[src/rtl/countdown_timer_ctrl_pkg.sv]
// Shared types and constants for the irrigation mm:ss countdown controller.
package timer_pkg;

  localparam int unsigned DIGIT_W = 4;
  localparam int unsigned SEC_T_W = 3;

  localparam logic [DIGIT_W-1:0] DIGIT_MAX = 4'd9;
  localparam logic [SEC_T_W-1:0] SEC_T_MAX = 3'd5;

  typedef enum logic [2:0] {
    IDLE,
    LOADED,
    RUNNING,
    PAUSED,
    EXPIRED
  } timer_state_t;

  function automatic logic [DIGIT_W-1:0] sat_digit(input logic [DIGIT_W-1:0] v);
    return (v > DIGIT_MAX) ? DIGIT_MAX : v;
  endfunction

  function automatic logic [SEC_T_W-1:0] sat_sec_t(input logic [SEC_T_W-1:0] v);
    return (v > SEC_T_MAX) ? SEC_T_MAX : v;
  endfunction

endpackage

[src/rtl/countdown_timer_ctrl_if.sv]
// Command/preset and status bundle between front panel, timer controller and valve driver.
interface countdown_timer_ctrl_if;
  import timer_pkg::*;

  logic               tick;
  logic               load;
  logic               start;
  logic               pause;
  logic               clear;
  logic [DIGIT_W-1:0] preset_min_t;
  logic [DIGIT_W-1:0] preset_min_u;
  logic [SEC_T_W-1:0] preset_sec_t;
  logic [DIGIT_W-1:0] preset_sec_u;
  logic [DIGIT_W-1:0] min_t;
  logic [DIGIT_W-1:0] min_u;
  logic [SEC_T_W-1:0] sec_t;
  logic [DIGIT_W-1:0] sec_u;
  logic               valve_en;
  logic               busy;
  logic               expired;

  modport master (
    output tick, load, start, pause, clear,
    output preset_min_t, preset_min_u, preset_sec_t, preset_sec_u,
    input  min_t, min_u, sec_t, sec_u, valve_en, busy, expired
  );

  modport slave (
    input  tick, load, start, pause, clear,
    input  preset_min_t, preset_min_u, preset_sec_t, preset_sec_u,
    output min_t, min_u, sec_t, sec_u, valve_en, busy, expired
  );

endinterface

[src/rtl/countdown_timer_ctrl_down_digit.sv]
// One down-counting digit of the countdown chain; wraps 0 -> MAX and flags a borrow.
module down_digit #(
  parameter int unsigned      WIDTH = 4,
  parameter logic [WIDTH-1:0] MAX   = '1
) (
  input  logic             clock,
  input  logic             reset,
  input  logic             load,
  input  logic [WIDTH-1:0] load_val,
  input  logic             dec,
  input  logic             clr,
  output logic [WIDTH-1:0] q,
  output logic             borrow
);

  assign borrow = dec & (q == '0);

  always_ff @(posedge clock) begin
    if (reset || clr) begin
      q <= '0;
    end else if (load) begin
      q <= load_val;
    end else if (dec) begin
      q <= (q == '0) ? MAX : q - WIDTH'(1);
    end
  end

endmodule

[src/rtl/countdown_timer_ctrl.sv]
// Countdown sequencer: loads an mm:ss preset, counts down on 1 Hz ticks and drives the valve.
module countdown_timer_ctrl
  import timer_pkg::*;
(
  input  logic                  clock,
  input  logic                  reset,
  countdown_timer_ctrl_if.slave bus
);

  timer_state_t       state;
  logic [DIGIT_W-1:0] mt_q, mu_q, su_q;
  logic [SEC_T_W-1:0] st_q;
  logic               su_borrow, st_borrow, mu_borrow, mt_borrow;
  logic               load_ok, dec_en, zero, expiring;
  logic               valve_en_q, busy_q, expired_q;

  // Load is refused while running; clear overrides it.
  assign load_ok  = bus.load & ~bus.clear & (state != RUNNING);
  assign dec_en   = (state == RUNNING) & bus.tick & ~bus.pause & ~bus.start
                    & ~bus.clear & ~bus.load;
  assign zero     = (mt_q == '0) & (mu_q == '0) & (st_q == '0) & (su_q == '0);
  assign expiring = dec_en & (mt_q == '0) & (mu_q == '0) & (st_q == '0)
                    & (su_q == DIGIT_W'(1));

  down_digit #(.WIDTH(DIGIT_W), .MAX(DIGIT_MAX)) u_sec_u (
    .clock(clock), .reset(reset), .load(load_ok), .load_val(sat_digit(bus.preset_sec_u)),
    .dec(dec_en), .clr(bus.clear), .q(su_q), .borrow(su_borrow)
  );

  down_digit #(.WIDTH(SEC_T_W), .MAX(SEC_T_MAX)) u_sec_t (
    .clock(clock), .reset(reset), .load(load_ok), .load_val(sat_sec_t(bus.preset_sec_t)),
    .dec(su_borrow), .clr(bus.clear), .q(st_q), .borrow(st_borrow)
  );

  down_digit #(.WIDTH(DIGIT_W), .MAX(DIGIT_MAX)) u_min_u (
    .clock(clock), .reset(reset), .load(load_ok), .load_val(sat_digit(bus.preset_min_u)),
    .dec(st_borrow), .clr(bus.clear), .q(mu_q), .borrow(mu_borrow)
  );

  down_digit #(.WIDTH(DIGIT_W), .MAX(DIGIT_MAX)) u_min_t (
    .clock(clock), .reset(reset), .load(load_ok), .load_val(sat_digit(bus.preset_min_t)),
    .dec(mu_borrow), .clr(bus.clear), .q(mt_q), .borrow(mt_borrow)
  );

  // mt_borrow can only fire from 00:00 in RUNNING, which the FSM never allows; treated as expiry.
  always_ff @(posedge clock) begin
    if (reset) begin
      state      <= IDLE;
      valve_en_q <= 1'b0;
      busy_q     <= 1'b0;
      expired_q  <= 1'b0;
    end else begin
      expired_q <= 1'b0;
      if (bus.clear) begin
        state      <= IDLE;
        valve_en_q <= 1'b0;
        busy_q     <= 1'b0;
      end else if (load_ok) begin
        state      <= LOADED;
        valve_en_q <= 1'b0;
        busy_q     <= 1'b0;
      end else begin
        case (state)
          LOADED: if (bus.start && !bus.pause && !zero) begin
            state      <= RUNNING;
            valve_en_q <= 1'b1;
            busy_q     <= 1'b1;
          end
          PAUSED: if (bus.start && !bus.pause) begin
            state      <= RUNNING;
            valve_en_q <= 1'b1;
            busy_q     <= 1'b1;
          end
          RUNNING: if (bus.pause) begin
            state      <= PAUSED;
            valve_en_q <= 1'b0;
            busy_q     <= 1'b1;
          end else if (expiring || mt_borrow) begin
            state      <= EXPIRED;
            valve_en_q <= 1'b0;
            busy_q     <= 1'b0;
            expired_q  <= 1'b1;
          end
          default: ;
        endcase
      end
    end
  end

  assign bus.min_t    = mt_q;
  assign bus.min_u    = mu_q;
  assign bus.sec_t    = st_q;
  assign bus.sec_u    = su_q;
  assign bus.valve_en = valve_en_q;
  assign bus.busy     = busy_q;
  assign bus.expired  = expired_q;

endmodule

[src/flat_wrapper.sv]
// flat-port wrapper written by rule: the top's interface ports become plain ports
module countdown_timer_ctrl_flat import timer_pkg::*;
  (clock, reset, bus_tick, bus_load, bus_start, bus_pause, bus_clear, bus_preset_min_t, bus_preset_min_u, bus_preset_sec_t, bus_preset_sec_u, bus_min_t, bus_min_u, bus_sec_t, bus_sec_u, bus_valve_en, bus_busy, bus_expired);
  countdown_timer_ctrl_if bus_i ();
  input  logic clock;
  input  logic reset;
  input wire logic [$bits(bus_i.tick)-1:0] bus_tick;
  input wire logic [$bits(bus_i.load)-1:0] bus_load;
  input wire logic [$bits(bus_i.start)-1:0] bus_start;
  input wire logic [$bits(bus_i.pause)-1:0] bus_pause;
  input wire logic [$bits(bus_i.clear)-1:0] bus_clear;
  input wire logic [$bits(bus_i.preset_min_t)-1:0] bus_preset_min_t;
  input wire logic [$bits(bus_i.preset_min_u)-1:0] bus_preset_min_u;
  input wire logic [$bits(bus_i.preset_sec_t)-1:0] bus_preset_sec_t;
  input wire logic [$bits(bus_i.preset_sec_u)-1:0] bus_preset_sec_u;
  output wire logic [$bits(bus_i.min_t)-1:0] bus_min_t;
  output wire logic [$bits(bus_i.min_u)-1:0] bus_min_u;
  output wire logic [$bits(bus_i.sec_t)-1:0] bus_sec_t;
  output wire logic [$bits(bus_i.sec_u)-1:0] bus_sec_u;
  output wire logic [$bits(bus_i.valve_en)-1:0] bus_valve_en;
  output wire logic [$bits(bus_i.busy)-1:0] bus_busy;
  output wire logic [$bits(bus_i.expired)-1:0] bus_expired;
  assign bus_i.tick = bus_tick;
  assign bus_i.load = bus_load;
  assign bus_i.start = bus_start;
  assign bus_i.pause = bus_pause;
  assign bus_i.clear = bus_clear;
  assign bus_i.preset_min_t = bus_preset_min_t;
  assign bus_i.preset_min_u = bus_preset_min_u;
  assign bus_i.preset_sec_t = bus_preset_sec_t;
  assign bus_i.preset_sec_u = bus_preset_sec_u;
  assign bus_min_t = bus_i.min_t;
  assign bus_min_u = bus_i.min_u;
  assign bus_sec_t = bus_i.sec_t;
  assign bus_sec_u = bus_i.sec_u;
  assign bus_valve_en = bus_i.valve_en;
  assign bus_busy = bus_i.busy;
  assign bus_expired = bus_i.expired;
  countdown_timer_ctrl u_core (.clock(clock), .reset(reset), .bus(bus_i));
endmodule
[config.mk]
export PLATFORM = ihp-sg13g2
export DESIGN_NAME = countdown_timer_ctrl_flat
export DESIGN_NICKNAME = d
export VERILOG_FILES = /design/src/rtl/countdown_timer_ctrl_pkg.sv /design/src/rtl/countdown_timer_ctrl_if.sv /design/src/rtl/countdown_timer_ctrl_down_digit.sv /design/src/rtl/countdown_timer_ctrl.sv /design/src/flat_wrapper.sv
export SDC_FILE = /design/constraint.sdc
export NUM_CORES = 1
export LEC_CHECK = 0
export BUFFER_PORTS_ARGS = -buffer_cell sg13g2_buf_2
export CAP_MARGIN = 30
export CORE_UTILIZATION = 40
export DETAILED_ROUTE_END_ITERATION = 8
export GPL_TIMING_DRIVEN = 0
export PLACE_DENSITY = 0.72
export SYNTH_ARGS = -nofsm -noshare
export SYNTH_HDL_FRONTEND = slang
export SYNTH_HIERARCHICAL = 1
export SYNTH_SLANG_ARGS = --single-unit
export TNS_END_PERCENT = 50
[constraint.sdc]
create_clock -name clock -period 3.1 [get_ports clock]
set_input_delay 0.155 -clock clock [delete_from_list [all_inputs] [get_ports clock]]
set_output_delay 0.155 -clock clock [all_outputs]
set_load 0.01 [all_outputs]
After elaboration in Yosys (flattened, before gate mapping)
Cells that the tools add are included.

storage, ports and cells
  bits in registers = 21
  latch bits = 0
  bits in writable memories = 0
  ROM bits = 0
  input port bits = 22
  output and inout port bits = 18
  logic and storage cells = 102
  memories kept = 0

cells by class
  $add $sub $neg = 4
  multipliers = 0
  divide/modulo/power cells = 0
  $lt $le $gt $ge = 4
  equal/unequal tests = 11
  shift operators = 0
  muxes and demuxes = 30
  bitwise operators = 23
  reduce and logical (&&, ||, !) cells = 21

operators with widths
  cell                                                                      count
  4-bit 2-to-1 mux                                                          12
  3-bit 2-to-1 mux                                                          8
  1-bit AND                                                                 18
  4-bit > comparator (second input constant)                                3
  4-bit logical NOT                                                         3
  4-bit by 1-bit subtractor with 4-bit output (second input constant)       3
  3-bit case mux with 3 select lines                                        1
  4-bit AND reduction                                                       2
  2-bit nonzero test                                                        4
  1-bit 2-to-1 mux                                                          7
  3-bit by 2-bit equality test with 1-bit output (second input constant)    2
  3-bit by 1-bit inequality test with 1-bit output (second input constant)  2
  1-bit case mux with 3 select lines                                        2
  1-bit NOT                                                                 5
  5-bit OR reduction                                                        1
  4-bit by 1-bit equality test with 1-bit output (second input constant)    1
  2-bit by 1-bit inequality test with 1-bit output (second input constant)  2
  4-bit by 3-bit inequality test with 1-bit output (second input constant)  1
  4-bit nonzero test                                                        1
  3-bit by 1-bit equality test with 1-bit output (second input constant)    1
  3-bit > comparator (second input constant)                                1
  3-bit logical NOT                                                         1
  3-bit by 2-bit inequality test with 1-bit output (second input constant)  1
  3-bit inequality test (second input constant)                             1
  other kinds (7)                                                           10

Logic depth before layout (Yosys ltp)
Gate-level depths: netlist of the first run.

  depth after elaboration = 15
  gate-level depth with buffers = 16
  gate-level depth less buffers = 16

Modules after synthesis
Netlist of the first run, hierarchy kept.

modules (own cells, without submodules)
  module                           times used  cells each  area an instance (um^2)  seq. area each (um^2)
  down_digit (u_core.u_min_t ...)  3           32          460.9                    196.0
  countdown_timer_ctrl             1           67          847.3                    244.9
  down_digit (u_core.u_sec_t)      1           21          317.5                    147.0

Worst setup path before layout of the first run
Ideal clock, no wire load.

  path kind = reg-to-reg
  start point = reg u_core.state[0]
  end point = reg u_core.state[1]
  setup time = 119 ps
  arrival time = 2107 ps
  required time = 2981 ps
  slack = 874 ps
  stages on the path, launching flop included = 17
  path buffers = 0
  clock period less this slack = 2226 ps
  cell sequence = dfrbpq_1 nand2b_2 nor4_2 nor2b_2 nand2_1 nor2_1 nor2b_2 and2_1 nor2b_2 nand2_1 nor2_1 nor2b_2 nand2_1 nor2_1 inv_1 a21o_1 and4_2

on the way
  word-level cells in the longest chain between the ends = 13
  elaborated cells between the ends (all ways) = 26
  those cells by class = 7 x eq/ne; 1 x mux; 14 x bitwise; 4 x reduce/logical

RTL lines
  item                                            RTL line                               source
  start: declaration                              countdown_timer_ctrl.sv:10             timer_state_t state;
  start signal: assignment                        countdown_timer_ctrl.sv:48             state <= IDLE;
  start signal: assignment                        countdown_timer_ctrl.sv:55             state <= IDLE;
  start signal: assignment                        countdown_timer_ctrl.sv:59             state <= LOADED;
  3-bit by 2-bit equality test with 1-bit output  countdown_timer_ctrl.sv:19             assign dec_en = (state == RUNNING) & bus.tick & ~bus.pause & ~bus.start
  1-bit AND (3 in a row)                          countdown_timer_ctrl.sv:19
  1-bit AND (2 in a row)                          countdown_timer_ctrl.sv:20             & ~bus.clear & ~bus.load;
  named net u_core.dec_en                         countdown_timer_ctrl.sv:14             logic load_ok, dec_en, zero, expiring;
  1-bit AND                                       countdown_timer_ctrl_down_digit.sv:16  assign borrow = dec & (q == '0);
  named net u_core.su_borrow                      countdown_timer_ctrl.sv:13             logic su_borrow, st_borrow, mu_borrow, mt_borrow;
  1-bit AND                                       countdown_timer_ctrl_down_digit.sv:16
  named net u_core.st_borrow                      countdown_timer_ctrl.sv:13
  1-bit AND                                       countdown_timer_ctrl_down_digit.sv:16
  named net u_core.mu_borrow                      countdown_timer_ctrl.sv:13
  1-bit AND                                       countdown_timer_ctrl_down_digit.sv:16
  named net u_core.mt_borrow                      countdown_timer_ctrl.sv:13
  1-bit logical OR                                countdown_timer_ctrl.sv:78             end else if (expiring || mt_borrow) begin
  3-bit inequality test (no line)                 --
  4-bit AND reduction (no line)                   --

The timed path passes the listed nets, and every way through them passes these cells.
A chain may end at the register's enable or synchronous reset.

Worst setup path in the final report of the first run
  start point = reg u_core.state[2]
  end point = reg u_core.state[1]

Same word-level chain as after synthesis.

==> results.md, run 1 <==
- Status: finished clean
- Synth Area per Inst: 13.8 um2
- Crit path kind: reg2reg
- Initial DRC count: 58
- Filler cell count: 370
- Pre-CTS setup slack: 324 ps
- Diode count: 0
- Post-synth design cell area: 2550 um2
- Largest net degree at the start of global routing: 9
- Worst endpoint data arrival time: 2720 ps
- Post-synth top area share: 38.5%
- Post-CTS Setup Bufs: 0
- Metal2 WL: 2.84 mm
- Die area: 13200 um2
- Leakage: 189 nW
- First-pass GRT wire length: 8.60 mm
- Hold Startpoint: reset
- Power Dens Cells: 174 nW/um2
- Routed WL: 5.21 mm
- Commonest non-fill, non-tap cells in the layout: buf_2 (39), o21ai_1 (22), dfrbpq_1 (20), tiehi (20), nor2_1 (18)
- Port Buffer Count: 39
- DR WL/cell: 21.0 um
- Die Y: 115 um
- Longest Clk Path Bufs: 2
- Total CTS buffers: 5
- Max-slew headroom: 85.8%
- Minimum clock period: 2650 ps
- Starting Density: 42.5%
- Worst Hold Class: in2reg
- Crit-path max FO: 7
- Die Wd: 115 um
- Clk slew on worst S/H paths: 40 ps
- Gpl congestion: 0.488
- Row count: 20
- DRC: 0
- DP HPWL: 4.21 mm
- Top_reg_cell synth: dfrbpq_1
- TritonCTS clock tree: done
- Vias per cell: 5.73
- Max cap viols: 0
- Ys Warns: 8
- Hold_ws: 148 ps
- Fin Setup TNS: 0 ps
- F_max: 0.378 GHz
- GRT overflow: 0
- Hold buffers post-CTS: 0
- Worst vdd ir: 0.000996 V
- Crit. End Element: register
- I/O pins: 40
- Metal3 Wirelength: 2.31 mm
- DR pass1 iterations: 4
- Tcrit/Tclk final: 85.4%
- Final setup margin: 454 ps
- Fin. Hold Viols: 0
- Antenna violations before repair: 0
- Max-fanout violation count: 0
- Synth Register Bits: 20
- Clock Tree Root: buf_4
- Leading area contributor after synthesis: dfrbpq_1
- Most common library cell in the layout ignoring fill and taps: buf_2
- Number of routed nets with antenna violations: 0
- Metal4 Wirelength: 63 um
- Number of global-route vias before repair: 1456
- FF-to-FF Start: u_core/state[2]$_SDFFE_PP0P_
- Clock skew: 4.48 ps
- Gr usage total: 5.86%
- RSZ-0062 raised after global routing: no
- Register area share after synthesis: 38.5%
- H-tree levels: 2
- CORE AREA: 5990 um2
- Final nets: 272
- Synth Instances: 184
- CP required: 3180 ps
- Post_cts resized: 0
- Layout cell share with drive strength beyond 1: 22.6%
- Beginning of the critical path: u_core/state[2]$_SDFFE_PP0P_
- Worst-skew pair later-pin latency: 190 ps
- Synth cell types: 29
- Tap cell count: 0
- Syn-to-layout area delta: 22.4%
- Crit path launch type: register
- Setup-failing EPs final: 0
- Slew @ Worst Pin: 356 ps
- Total number of vias: 1420
- Ranking of synthesized cells by area: dfrbpq_1 (38%), o21ai_1 (7.8%), a221oi_1 (5.1%)
- Sink Count: 20
- Max-slew violation count: 0
- Utilization after layout: 52.1%
-- flip-flops by register name (all words and copies together), names as in the netlist --
name / count
u_core/bus.valve_en: 1
u_core/u_min_u/q: 4
u_core/bus.expired: 1
u_core/u_sec_u/q: 4
u_core/u_min_t/q: 4
u_core/u_sec_t/q: 3
u_core/state: 3
-- final timing paths --
kind	slack, ps	cells past startpoint	endpoint
setup / recovery	450	16	u_core/state[1]$_SDFFE_PP0P_
hold / removal	150	2	u_core/bus.expired$_SDFF_PP0_
setup reg to reg	450	16	u_core/state[1]$_SDFFE_PP0P_
hold reg to reg	370	2	u_core/state[0]$_SDFFE_PP0P_
-- area by class of cell --
class / count / area [um2] / share of cell area [%]
Clock buffer: 5 / 72.6 / 2.33
Inverter: 8 / 43.5 / 1.40
Multi-Input combinational cell: 151 / 1490 / 47.7
Sequential cell: 20 / 980 / 31.4
Tie cell: 20 / 145 / 4.65
Timing Repair Buffer: 44 / 390 / 12.5
-- kinds of logic (layout without fill, tap and decap cells) --
family,Yosys count,count (layout),synth area share (%)
mux,1,1,0.712
compound gates,46,46,18.7
buf+inv,8,57,1.71
simple gates,101,101,37.3
flops,20,20,38.5
xor+xnor,3,3,1.71
other cells,5,20,1.42
-- power breakdown --
part | total, W | switching, W | internal, W
registers | 0.000363 | 0.00000625 | 0.000356
logic | 0.0000605 | 0.0000327 | 0.0000278
clock network | 0.000119 | 0.0000598 | 0.0000593
total | 0.000542 | 0.0000987 | 0.000444
-- synth_stat cells (6+ instances only) --
cell	n
nor2_1	18
nor3_1	6
dfrbpq_1	20
nand2b_1	12
nor2b_1	14
a21oi_1	12
and2_1	8
inv_1	8
o21ai_1	22
nand2_1	10
a221oi_1	9
-- through the flow --
stage | power [W] | std cells | area, um2
after global placement | 0.000426 | 238 | 3010
after detailed placement | 0.000427 | 243 | 3050
after CTS | 0.000544 | 248 | 3120
final | 0.000542 | 248 | 3120
after floorplan | 0.000401 | 199 | 2660
after global routing | 0.000564 | 248 | 3120
-- routing by layer --
metal	share of wire (%)	GRT usage, %
Metal3	44	9.31
Metal4	1.2	0
Metal2	55	14.8
Metal5	0	0
-- critical path, stage by stage (launching register included) --
cell,delay [ps]
dfrbpq_1,220
or2_2,170
nor4_2,330
nor2b_2,210
nand2_1,60
nor2_1,110
nor2b_2,180
and2_1,180
nor2b_2,160
nand2_1,70
nor2_1,220
nor2b_2,190
nand2_1,70
nor2_1,90
inv_1,40
a21o_1,130
and4_2,110
Power figures use the tool's default switching activity.
==> run 2, diff against run 1 <==
==> constraint.sdc (replaced) <==
create_clock -name clock -period 3.1 [get_ports clock]
set_input_delay 0.465 -clock clock [delete_from_list [all_inputs] [get_ports clock]]
set_output_delay 0.465 -clock clock [all_outputs]
set_load 0.01 [all_outputs]
==> run 2 against run 1 <==
Compared with the run above: sequential share of layout area shrank 0.29 points; maximum frequency is 4.1% lower; via count up 1.1%; largest power group unchanged; critical path type is now in2reg; non-clock buffer count grew 4; combinational power about the same; register-to-register slack improved by 120 ps; clock power about the same; wire length up 0.71%; core utilization rose by 0.48 points; die area unchanged; critical endpoint unchanged; worst hold slack better by 220 ps.
==> results.md, run 2 (synthesis results as in run 1) <==
- Die Y: 115 um (unchanged)
- Worst Hold Class: reg2reg (was in2reg)
- Leakage: 188 nW (was 189 nW)
- Utilization after layout: 52.6% (was 52.1%)
- Post-Place Cell Area: 3050 um2 (unchanged)
- Starting Density: 42.5% (unchanged)
- R2R setup slack: 570 ps (was 450 ps)
- Minimum clock period: 2760 ps (was 2650 ps)
- Critical path's most frequent cell: nor2b_2 (unchanged)
- Antenna violations before repair: 0 (unchanged)
- DR WL/cell: 20.8 um (was 21.0 um)
- Final nets: 276 (was 272)
- DRC: 0 (unchanged)
- Crit. End Element: register (unchanged)
- Worst R2R Path Depth: 16 (unchanged)
- Crit-path max FO: 8 (was 7)
- Tcrit/Tclk final: 89.0% (was 85.4%)
- Metal3 Use GR: 9.31% (unchanged)
- Max-slew headroom: 90.0% (was 85.8%)
- Max-slew violation count: 0 (unchanged)
- Post-CTS Setup Bufs: 0 (unchanged)
- GR Layer Usage Metal2: 14.8% (unchanged)
- CP Depth: 18 (was 16)
- Total number of vias: 1435 (was 1420)
- Total CTS buffers: 5 (unchanged)
- Clk slew on worst S/H paths: 40 ps (about the same)
- F_max: 0.363 GHz (was 0.378 GHz)
- Hold Startpoint: u_core/state[0]$_SDFFE_PP0P_ (was reset)
- Worst-skew pair later-pin latency: 190 ps (about the same)
- Fin. Hold Viols: 0 (unchanged)
- Max cap viols: 0 (unchanged)
- Die area: 13200 um2 (unchanged)
- Status: finished clean (unchanged)
- Row count: 20 (unchanged)
- Tap cell count: 0 (unchanged)
- Critical Path, Cell by Cell: buf_2, buf_1, or2_2, nor4_2, nor2b_2, nand2_1, nor2_1, nor2b_2, and2_1, nor2b_2, nand2_1, nor2_1, nor2b_2, nand2_1, nor2_1, inv_1, a21o_1, and4_2 (was or2_2, nor4_2, nor2b_2, nand2_1, nor2_1, nor2b_2, and2_1, nor2b_2, nand2_1, nor2_1, nor2b_2, nand2_1, nor2_1, inv_1, a21o_1, and4_2)
- RSZ-0062 raised after global routing: no (unchanged)
- DR pass1 iterations: 4 (unchanged)
- Largest net degree at the start of global routing: 9 (unchanged)
- Worst vdd ir: 0.000996 V (about the same)
- Die Wd: 115 um (unchanged)
- CP required: 3180 ps (about the same)
- Number of global-route vias before repair: 1456 (unchanged)
- Pint: 0.000444 W (about the same)
- Routed WL: 5.25 mm (was 5.21 mm)
- Pre-CTS setup slack: 13.7 ps (was 324 ps)
- R2r endpoint: u_core/state[1]$_SDFFE_PP0P_ (unchanged)
- Setup-failing EPs final: 0 (unchanged)
- Final Instance Area: 3150 um2 (was 3120 um2)
- Switching share of power: 18.2% (about the same)
- Syn-to-layout area delta: 23.6% (was 22.4%)
- Crit path to: u_core/state[1]$_SDFFE_PP0P_ (unchanged)
- CP peak stage delay: 220 ps (was 330 ps)
- Crit path launch type: primary input (was register)
- Max-fanout violation count: 0 (unchanged)
- CORE AREA: 5990 um2 (unchanged)
- Worst endpoint data arrival time: 2840 ps (was 2720 ps)
- Layout cell share with drive strength beyond 1: 22.2% (was 22.6%)
- DP HPWL: 4.21 mm (unchanged)
- First-pass GRT wire length: 8.60 mm (unchanged)
- Beginning of the critical path: bus_clear (was u_core/state[2]$_SDFFE_PP0P_)
- Post_cts resized: 0 (unchanged)
- Clock skew: 4.22 ps (was 4.48 ps)
- Commonest non-fill, non-tap cells in the layout: buf_2 (39), o21ai_1 (22), dfrbpq_1 (20), tiehi (20), nor2_1 (18) (unchanged)
- Initial DRC count: 68 (was 58)
- Port Buffer Count: 39 (unchanged)
- Power Dens Cells: 172 nW/um2 (was 174 nW/um2)
- Max stage delay cell, worst path: nor2_1 (was nor4_2)
- Final setup margin: 342 ps (was 454 ps)
- Crit-path leading delay family: simple AND/OR/NAND/NOR gates (unchanged)
- Top Registers: u_core/u_min_t/q (4), u_core/u_min_u/q (4), u_core/u_sec_u/q (4) (unchanged)
- Diode count: 0 (unchanged)
- Most Used Layer, Global Route: Metal2 (unchanged)
- Clock Tree Root: buf_4 (unchanged)
- P_sw: 0.0000989 W (was 0.0000987 W)
- Clk network pwr share: 22.0% (about the same)
- CP Buf/Inv Count: 3 (was 1)
- Sink Count: 20 (unchanged)
- Slew @ Worst Pin: 252 ps (was 356 ps)
- Final total power: 0.000543 W (was 0.000542 W)
- Number of routed nets with antenna violations: 0 (unchanged)
- Fin Setup TNS: 0 ps (unchanged)
- Gpl congestion: 0.488 (unchanged)
- Crit path kind: in2reg (was reg2reg)
- Combinational power share: 11.2% (about the same)
- Gr usage total: 5.86% (unchanged)
- Hold buffers post-CTS: 0 (unchanged)
- GR Util Metal4: 0% (unchanged)
- I/O pins: 40 (unchanged)
- Sequential share of power: 66.8% (was 66.9%)
- Most common library cell in the layout ignoring fill and taps: buf_2 (unchanged)
- H-tree levels: 2 (unchanged)
- Longest Clk Path Bufs: 2 (unchanged)
- GRT overflow: 0 (unchanged)
- Vias per cell: 5.69 (was 5.73)
- FF-to-FF Start: u_core/state[2]$_SDFFE_PP0P_ (unchanged)
- TritonCTS clock tree: done (unchanged)
-- run 2: cell count changes in the layout (fill, tap and decap cells not counted), sizes merged --
cell | before | now
buf | 49 | 53
-- run 2: power by group through the flow --
| stage | Clock (W) | Sequential [W] | Combinational [W] |
|---|---|---|---|
| after floorplan | 0 | 0.000367 | 0.0000345 |
| after global placement | 0 | 0.000367 | 0.0000588 |
| after detailed placement | 0 | 0.000367 | 0.0000600 |
| after CTS | 0.000121 | 0.000363 | 0.0000602 |
| after global routing | 0.000133 | 0.000363 | 0.0000685 |
| final | 0.000119 | 0.000363 | 0.0000606 |
-- run 2: worst reg2reg max path: cells and delay by family (launching register included) --
family          cells  stage delay (ps)
compound gates      1              130
flops               1              220
simple gates       14             2050
buf+inv             1               40
-- run 2: routing by layer --
metal / wire (um) / share of wire [%]
Metal5: 4 / 0.076
Metal4: 56 / 1.1
Metal3: 2300 / 44
Metal2: 2890 / 55
-- run 2: worst min-delay path by stage --
stage / end / slack [ps] / cells past startpoint
finish: u_core/state[0]$_SDFFE_PP0P_ / 370 / 2
global placement: u_core/state[2]$_SDFFE_PP0P_ / 340 / 2
CTS: u_core/state[0]$_SDFFE_PP0P_ / 370 / 2
floorplan: u_core/state[2]$_SDFFE_PP0P_ / 310 / 2
global route: u_core/state[2]$_SDFFE_PP0P_ / 410 / 2
detailed placement: u_core/u_sec_t/q[2]$_SDFFE_PP0P_ / 360 / 2
-- run 2: metrics by stage --
stage / std cells / hold WS, ps
detailed placement: 243 / 356
global route: 252 / 406
global placement: 238 / 336
CTS: 248 / 372
finish: 252 / 370
floorplan: 199 / 307
-- run 2: cell type report --
class | instances | area, um2
clock buffers | 5 | 72.6
inverters | 8 | 43.5
repair buffers | 48 | 419
flip-flops and latches | 20 | 980
multi-input cells | 151 | 1490
fillers | 369 | 2840
tie cells | 20 | 145
